===== src/rtl/bin2bcd_seq.sv =====
// Sequential binary-to-BCD converter (shift-add-3), one input bit per cycle.
// Results outside the DIGITS-digit range saturate to all nines and set overflow.
module bin2bcd_seq #(
  parameter int IN_WIDTH = 32,
  parameter int DIGITS   = 3
) (
  input  logic                  clock,
  input  logic                  reset,
  input  logic [IN_WIDTH-1:0]   bin_in,
  input  logic                  in_valid,
  output logic                  in_ready,
  output logic [4*DIGITS-1:0]   bcd_out,
  output logic                  overflow,
  output logic                  done
);

  localparam int BW = 4 * DIGITS;
  localparam int CW = $clog2(IN_WIDTH + 1);
  // Largest displayable value, kept in 64 bits so DIGITS=10 does not wrap.
  localparam logic [63:0] MAX_VAL = (64'd10 ** DIGITS) - 64'd1;

  typedef enum logic [1:0] {IDLE, SHIFT, DONE} state_t;

  state_t                        state, state_next;
  logic [IN_WIDTH-1:0]           shreg;
  logic [BW-1:0]                 acc;
  logic [BW-1:0]                 acc_adj;
  logic [BW+IN_WIDTH-1:0]        shifted;
  logic [CW-1:0]                 cnt;
  logic                          accept;
  logic                          too_big;

  assign in_ready = (state == IDLE) && !reset;
  assign done     = (state == DONE);
  assign accept   = in_valid && in_ready;
  assign too_big  = 64'(bin_in) > MAX_VAL;

  // Add 3 to every digit that would reach 10 or more after doubling.
  always_comb begin
    acc_adj = acc;
    for (int d = 0; d < DIGITS; d++) begin
      if (acc[4*d +: 4] >= 4'd5) begin
        acc_adj[4*d +: 4] = acc[4*d +: 4] + 4'd3;
      end
    end
    shifted = {acc_adj, shreg} << 1;
  end

  always_comb begin
    state_next = state;
    case (state)
      IDLE:    if (accept) state_next = too_big ? DONE : SHIFT;
      SHIFT:   if (cnt == CW'(1)) state_next = DONE;
      DONE:    state_next = IDLE;
      default: state_next = IDLE;
    endcase
  end

  always_ff @(posedge clock) begin
    if (reset) begin
      state    <= IDLE;
      shreg    <= '0;
      acc      <= '0;
      cnt      <= '0;
      bcd_out  <= '0;
      overflow <= 1'b0;
    end else begin
      state <= state_next;
      case (state)
        IDLE: begin
          if (accept) begin
            shreg <= bin_in;
            acc   <= '0;
            cnt   <= CW'(IN_WIDTH);
            if (too_big) begin
              bcd_out  <= {DIGITS{4'h9}};
              overflow <= 1'b1;
            end
          end
        end
        SHIFT: begin
          acc   <= shifted[BW+IN_WIDTH-1:IN_WIDTH];
          shreg <= shifted[IN_WIDTH-1:0];
          cnt   <= cnt - 1'b1;
          // The last shift goes straight to the output so the display never sees partial values.
          if (cnt == CW'(1)) begin
            bcd_out  <= shifted[BW+IN_WIDTH-1:IN_WIDTH];
            overflow <= 1'b0;
          end
        end
        default: ;
      endcase
    end
  end

endmodule


===== config.mk =====
export PLATFORM = asap7
export DESIGN_NAME = bin2bcd_seq
export DESIGN_NICKNAME = d
export VERILOG_FILES = /design/src/rtl/bin2bcd_seq.sv
export SDC_FILE = /design/constraint.sdc
export NUM_CORES = 1
export LEC_CHECK = 0
export BUFFER_PORTS_ARGS = -buffer_cell BUFx2_ASAP7_75t_R
export CORE_ASPECT_RATIO = 0.5
export CORE_MARGIN = 0.5
export CORE_UTILIZATION = 57
export CORNER = TC
export DETAILED_ROUTE_END_ITERATION = 10
export PLACE_DENSITY = 0.81
export RECOVER_POWER = 100
export SETUP_SLACK_MARGIN = 50.0
export SYNTH_ARGS = -nofsm -noshare
export SYNTH_HDL_FRONTEND = slang
export SYNTH_SLANG_ARGS = --single-unit
export TNS_END_PERCENT = 10

===== constraint.sdc =====
# times in ps, capacitances in fF
create_clock -name clock -period 635 [get_ports clock]
set_clock_uncertainty 20 [all_clocks]
set_input_delay 0 -clock clock [delete_from_list [all_inputs] [get_ports clock]]
set_output_delay 0 -clock clock [all_outputs]
set_load 2 [all_outputs]

**Word-level counts from Yosys, hierarchy flattened**

Index checks and enable logic that the tools add are counted.

- Register bits: 65
- Output and inout port bits: 15
- Input bits: 35

- Reductions and logical operators: 8
- Eq/ne operators: 6
- Order comparisons: 4
- Add/subtract/negate cells: 4
- Muxes and demuxes: 21

Operators by type and width:

| cell | count |
|---|---|
| $pmux W32 S2 | 1 |
| $mux W12 | 4 |
| $pmux W12 S2 | 2 |
| $gt A32 B10 Y1 const B | 1 |
| $mux W32 | 1 |
| $ge A4 B3 Y1 const B | 3 |
| $pmux W6 S2 | 1 |
| $add A4 B2 Y4 const B | 2 |
| $mux W4 | 2 |
| $eq A6 B1 Y1 const B | 1 |
| $mux W2 | 3 |
| $mux W6 | 1 |
| $ne A2 B2 Y1 const B | 3 |
| $sub A6 B1 Y6 const B | 1 |
| $pmux W2 S2 | 1 |
| $reduce_and A2 Y1 | 2 |
| $reduce_and A4 Y1 | 1 |
| $add A3 B2 Y3 const B | 1 |
| $mux W1 | 3 |
| $mux W3 | 1 |
| $eq A2 B1 Y1 const B | 1 |
| $eq A2 B2 Y1 const B | 1 |
| $logic_and A1 B1 Y1 | 2 |
| $logic_not A2 Y1 | 1 |
| other kinds (3) | 3 |

**Logic depth before layout (Yosys ltp)**

Gate-level depths: netlist of run 1.

- Word-level depth: 5
- Mapped depth: 7

**Least setup slack after synthesis of run 1**

OpenSTA, ideal clock, no wires.

- Path kind: register to register
- From: register cnt[3]
- To: register bcd_out[10]
- Period minus slack after synthesis: 299.1 ps
- Data required time: 595.4 ps
- Cell stages (with the launch flop): 7
- Slack: 335.9 ps
- Arrival: 259.4 ps
- Cells stage by stage: DFFHQNx1 > AND3x1 > AND4x1 > OA211x2 > BUFx2 > AND5x1 > AO21x1

- Cells in the longest elaborated chain, start to end: 3

RTL lines:

| item | RTL line | text |
|---|---|---|
| start, declared | 29 | `logic [CW-1:0] cnt;` |
| start signal, assigned | 74 | `cnt <= CW'(IN_WIDTH);` |
| start signal, assigned | 84 | `cnt <= cnt - 1'b1;` |
| $eq A6 B1 Y1 | 86 | `if (cnt == CW'(1)) begin` |
| $ne A2 B2 Y1 (no source line) | -- |  |
| $reduce_and A4 Y1 (no source line) | -- |  |
| end signal, assigned | 76 | `bcd_out <= {DIGITS{4'h9}};` |
| end signal, assigned | 87 | `bcd_out <= shifted[BW+IN_WIDTH-1:IN_WIDTH];` |
| end, declared | 12 | `output logic [4*DIGITS-1:0] bcd_out,` |

No other way between the ends.
A chain may end at the register's enable or synchronous reset.

**Final worst setup path of run 1**

- From: register state[0]
- To: register shreg[28]

- Cells in the longest elaborated chain, start to end: 5

RTL lines:

| item | RTL line | text |
|---|---|---|
| start, declared | 24 | `state_t state, state_next;` |
| start signal, assigned | 68 | `state <= state_next;` |
| $logic_not A2 Y1 | 33, 69 |  |
| $logic_and A1 B1 Y1 | 33 | `assign in_ready = (state == IDLE) && !reset;` |
| $logic_and A1 B1 Y1 | 35 | `assign accept = in_valid && in_ready;` |
| $ne A2 B2 Y1 (no source line) | -- |  |
| $reduce_and A2 Y1 (no source line) | -- |  |
| end signal, assigned | 72 | `shreg <= bin_in;` |
| end signal, assigned | 83 | `shreg <= shifted[IN_WIDTH-1:0];` |
| end, declared | 25 | `logic [IN_WIDTH-1:0] shreg;` |

Several ways; a longest one is shown, not always the timed one.

==> impl_metrics.json, run 1 <==
{
  "run_status": "finished, final reports clean",
  "rsz0062_at_grt": "false",
  "place_inst": 415,
  "period_minus_slack_ps": 434,
  "final-hold-violation-count": 0,
  "required_ps": 661,
  "cts_tree": "built",
  "max_cap_viol_count": 0,
  "timing.final.crit_share_pct": 68.3,
  "drt_iter0_markers": 98,
  "clockBufferDepth": 2,
  "final_cell_mix": "BUFx2, DFFHQNx1, INVx1",
  "grt_pass1_wl_mm": 1.73,
  "grt_usage_pct": 13.1,
  "port-buffer-count": 49,
  "synth_fa_ha_area_share_pct": 0,
  "synthSimpleGateAreaFrac_pct": 20.6,
  "synth_area_sq_um": 47.0,
  "relSlewSlack_pct": 28.5,
  "ys_ff_latch": 65,
  "synthXorXnorAreaFrac_pct": 2.05,
  "wl_per_cell_um": 1.99,
  "die-area_sq_um": 103,
  "diodes": 0,
  "die_height_um": 7.42,
  "ant_nets": 0,
  "globalplace.congestion": 0.548,
  "synth_top_area_cell": "DFFHQNx1",
  "cp_max_fo": 25,
  "synth_cells": 344,
  "area_growth_pct": 25.6,
  "ioPinCount": 50,
  "p_leak_uw": 0.0510,
  "path_class": "flop to flop",
  "cts.sinks": 65,
  "clkLatencyLatePin_ps": 63,
  "final_max_slew_viol_count": 0,
  "grt_max_degree": 55,
  "grt_pass1_vias": 3721,
  "max-vdd-ir-drop_v": 0.00202,
  "fmax_mhz": 2300,
  "ys_top_cells_by_area": "DFFHQNx1, OA222x2, AOI211x1",
  "cts_hold_buf": 101,
  "synth_comb_area_leader": "compound AO/OA/AOI/OAI gates",
  "coreArea_sq_um": 79.1,
  "synth_top_area_share_pct": 40.4,
  "startpoint_type": "flop",
  "yosys_warnings": 1,
  "hpwlAfterDp_um": 611,
  "start_util_pct": 59.3,
  "hold_class": "primary input to flop",
  "ys_types": 30,
  "syn-num-nets": 379,
  "cts_buffers": 9,
  "die_w_um": 13.8,
  "cellPowerDensity_nw_per_um2": 4340,
  "final_cell_count_no_fill": 531,
  "finalSetupTns_ps": 0,
  "yosysSeqAreaShare_pct": 40.4,
  "syn_avg_cell_area_sq_um": 0.137,
  "vias_per_cell": 7.29,
  "mostFrequentLayoutCell": "BUFx2",
  "cts_root_buf": "BUFx4",
  "layout.nets": 516,
  "tightest_slew_ps": 229,
  "setup_viol": 0,
  "endpoint_kind": "flop",
  "fp-row-count": 23,
  "remaining_drc_errors": 0,
  "post_cts.repair.setup_buffers": 0,
  "first_pass_iters": 4,
  "clk_pin_slew_ps": 20,
  "drt_wl_total_mm": 1.06,
  "power_uw": 256,
  "synth_compound_area_share_pct": 27.9,
  "cts_resized": 0,
  "h-tree-depth": 3,
  "worstPathArrival_ps": 460,
  "grt_overflow": 0,
  "drive_gt1_share_pct": 47.6,
  "via_count": 3870
}
worst max-delay path, cell delays in order (launching register included):
cell and delay [ps]:
DFFHQNx1 69, INVx1 38, NAND2x1 99, BUFx2 89, NAND2x1 19, BUFx2 24, OA211x2 36, AOI211x1 17
metrics by stage:
stage / hold slack (ps) / area, sq um / util [%] / setup slack (ps)
finish: 5.40 / 59.0 / 74.5 / 201
global route: 4.83 / 59.0 / 74.5 / 189
CTS: 5.14 / 59.1 / 74.6 / 236
detailed placement: 21.5 / 50.0 / 63.2 / 261
global placement: 21.4 / 50.0 / 63.2 / 274
floorplan: 3.64 / 47.0 / - / 336
synth_stat cells:
cell,n
AND2x2,13
AND4x1,7
AOI22x1,6
BUFx2,23
AO22x1,2
OA222x2,20
DFFHQNx1,65
OR4x2,1
OR5x1,2
OR3x1,3
AOI21x1,2
NAND2x1,18
OA211x2,15
AND3x1,9
AO32x1,2
XNOR2x2,6
AO21x1,11
NAND2x2,1
BUFx6f,2
INVx1,51
OR4x1,5
OA22x2,1
OA21x2,9
AOI211x1,18
AND5x1,6
NAND3x1,2
BUFx3,1
AOI221x1,1
NOR2x1,36
OAI22x1,6
routing by layer:
metal	vias up	wire, um	track usage (%)
M2	2046	368	28.0
M4	47	102	4.39
M3	275	561	28.0
M6	0	0	0
M7	-	0	0
M1	1502	-	-
M5	0	26	2.80
sequential cells by signal, summed over array words and instances (netlist names):
name / cells
acc: 12
bcd_out: 12
cnt: 6
overflow: 1
shreg: 32
state: 2
logic make-up after synthesis:
logic type      Yosys count
simple gates            103
compound gates           93
buf+inv                  77
flops                    65
xor+xnor                  6
worst paths after layout:
check / to / depth (start not counted) / slack [ps] / startpoint
min: state[1] / 4 / 5 / reset
max reg2reg: shreg[28] / 7 / 201 / state[0]
min reg2reg: shreg[23] / 1 / 38 / shreg[23]
max: shreg[28] / 7 / 201 / state[0]
area by class of cell:
cell class | instances | area (sq um)
clock buffers | 14 | 1.63
clock inverters | 1 | 0.0729
fillers | 367 | 20.2
inverters | 51 | 2.23
multi-input cells | 202 | 23.6
flip-flops and latches | 65 | 19.0
well taps | 46 | 1.34
repair buffers | 152 | 11.1
where the power goes:
part / total, uW / switching, uW / internal [uW]
logic: 37.1 / 17.3 / 19.8
clock network: 89.1 / 42.7 / 46.4
registers: 130 / 3.27 / 126
total: 256 / 63.2 / 192
Note: power is estimated with default switching activity, not from simulation.
==> inputs of run 2 (changes only) <==
Settings changed: CORE_UTILIZATION 57 to 52, PLACE_DENSITY 0.81 to 0.78.
Clock period 635 ps to 391 ps, I/O delays scaled along.
==> run 2 against run 1 <==
Die area increased by 8.6%. Register-to-register slack got worse by 160 ps. Critical path depth decreased by 2. Global-route usage decreased by 1.5 points. Total power increased by 68%. Via count decreased by 0.98%. Clock-buffer cell count increased by 2.
==> impl_metrics.json, run 2 (same netlist as run 1, synthesis figures left out) <==
{
  "ant_nets": 0,
  "worstRegToRegCells": 5,
  "h-tree-depth": 3,
  "cp-startpoint": "state[0]",
  "vias_per_cell": 7.14,
  "drt_iter0_markers": 81,
  "finalSetupTns_ps": 0,
  "fmax_mhz": 2820,
  "clkLatencyLatePin_ps": 62,
  "final_cell_mix": "BUFx2, DFFHQNx1, INVx1",
  "final-hold-violation-count": 0,
  "run_status": "finished, final reports clean",
  "hold_class": "primary input to flop",
  "grt_pass1_wl_mm": 1.63,
  "port-buffer-count": 49,
  "largest_reg_flops": 32,
  "p_leak_uw": 0.0522,
  "cts.sinks": 65,
  "cellPowerDensity_nw_per_um2": 7210,
  "start_util_pct": 54.1,
  "mostFrequentLayoutCell": "BUFx2",
  "final_max_slew_viol_count": 0,
  "first_pass_iters": 3,
  "grt_usage_pct": 11.6,
  "setup_viol": 0,
  "fin_ws_ps": 36.9,
  "clockBufferDepth": 2,
  "rsz0062_at_grt": "true",
  "grt_busiest_layer": "M3",
  "max-vdd-ir-drop_v": 0.00231,
  "startpoint_type": "flop",
  "diodes": 0,
  "globalplace.congestion": 0.554,
  "grt_util_m3_pct": 25.6,
  "layout.nets": 519,
  "period_minus_slack_ps": 354,
  "required_ps": 425,
  "cts_root_buf": "BUFx4",
  "fp-row-count": 24,
  "r2r_start": "state[0]",
  "reg2reg_to": "bcd_out[11]",
  "wl_per_cell_um": 1.88,
  "clk_pin_slew_ps": 22,
  "globalRoutem2Util_pct": 23.7,
  "post_cts.repair.setup_buffers": 0,
  "coreArea_sq_um": 86.8,
  "cts_tree": "built",
  "die_w_um": 14.4,
  "ioPinCount": 50,
  "rrSetupSlack_ps": 37,
  "grt_max_degree": 54,
  "m4_usage_pct": 3.96,
  "drt_wl_total_mm": 1.01,
  "path_class": "flop to flop",
  "timing.final.crit_share_pct": 90.6,
  "top_register": "shreg",
  "reg_top3": "shreg (32), acc (12), bcd_out (12)",
  "area_growth_pct": 27.2,
  "die-area_sq_um": 111,
  "worstPathArrival_ps": 388,
  "endpoint_kind": "flop",
  "die_height_um": 7.72,
  "cts_buffers": 9,
  "max_cap_viol_count": 0,
  "grt_overflow": 0,
  "hpwlAfterDp_um": 625,
  "grt_pass1_vias": 3714,
  "relSlewSlack_pct": 35.6,
  "tightest_slew_ps": 206,
  "drive_gt1_share_pct": 48.5,
  "via_count": 3832,
  "cp-endpoint": "bcd_out[11]",
  "cp_max_fo": 14,
  "remaining_drc_errors": 0,
  "dp_slack_ps": 61.8
}
-- run 2: cell count changes in the layout (fill, tap and decap cells not counted), sizes merged --
cell | before | now
INV | 52 | 51
BUF | 166 | 171
-- run 2: worst min path at each step --
stage	to	slack [ps]	from	cells after the start
detailed placement	shreg[0]	22	bin_in[0]	3
CTS	shreg[1]	4	bin_in[1]	7
global route	shreg[2]	3	bin_in[2]	7
floorplan	shreg[0]	4	bin_in[0]	2
global placement	shreg[0]	22	bin_in[0]	3
finish	shreg[2]	4	bin_in[2]	7
-- run 2: through the flow --
| stage | hold WS, ps | instance area, sq um | util, % | std cells | power (uW) |
|---|---|---|---|---|---|
| global route | 3.38 | 59.7 | 68.8 | 537 | 439 |
| CTS | 3.96 | 59.7 | 68.8 | 537 | 430 |
| finish | 4.35 | 59.7 | 68.8 | 537 | 431 |
| floorplan | 3.64 | 47.0 | - | 344 | 249 |
| detailed placement | 22.4 | 50.4 | 58.0 | 420 | 260 |
| global placement | 22.2 | 50.4 | 58.0 | 420 | 260 |
-- run 2: what timing repair did --
item | in CTS | in global routing
gates resized for setup | 0 | 2
setup endpoints to repair | 0 | 11
hold buffers | 101 | 0
hold endpoints to repair | 49 | 0
-- run 2: layout make-up --
type                    instances  area [sq um]
clock buffers                  16          1.95
fillers                       393          27.0
flip-flops and latches         65          19.0
multi-input cells             202          23.8
repair buffers                155          11.4
inverters                      51          2.23
well taps                      48          1.40
-- run 2: per-layer routing --
layer / up-vias / share of wire, % / wire length [um]
M7: - / 0 / 0
M6: 0 / 0 / 0
M5: 0 / 2.9 / 29
M4: 44 / 7.8 / 79
M3: 195 / 53 / 532
M2: 2084 / 36 / 366
M1: 1509 / - / -
-- run 2: power by group --
| part | switching [uW] | total (uW) | leakage (uW) | internal (uW) |
|---|---|---|---|---|
| logic | 27.8 | 60.5 | 0.0353 | 32.6 |
| registers | 5.17 | 210 | 0.0144 | 205 |
| clock network | 68.8 | 160 | 0.00251 | 91.2 |
-- run 2: critical path, cell delays in order (launching register included) --
cell,delay (ps)
DFFHQNx1,70
INVx1,40
OR5x1,48
OR4x1,74
NAND2x2,58
AOI211x1,33
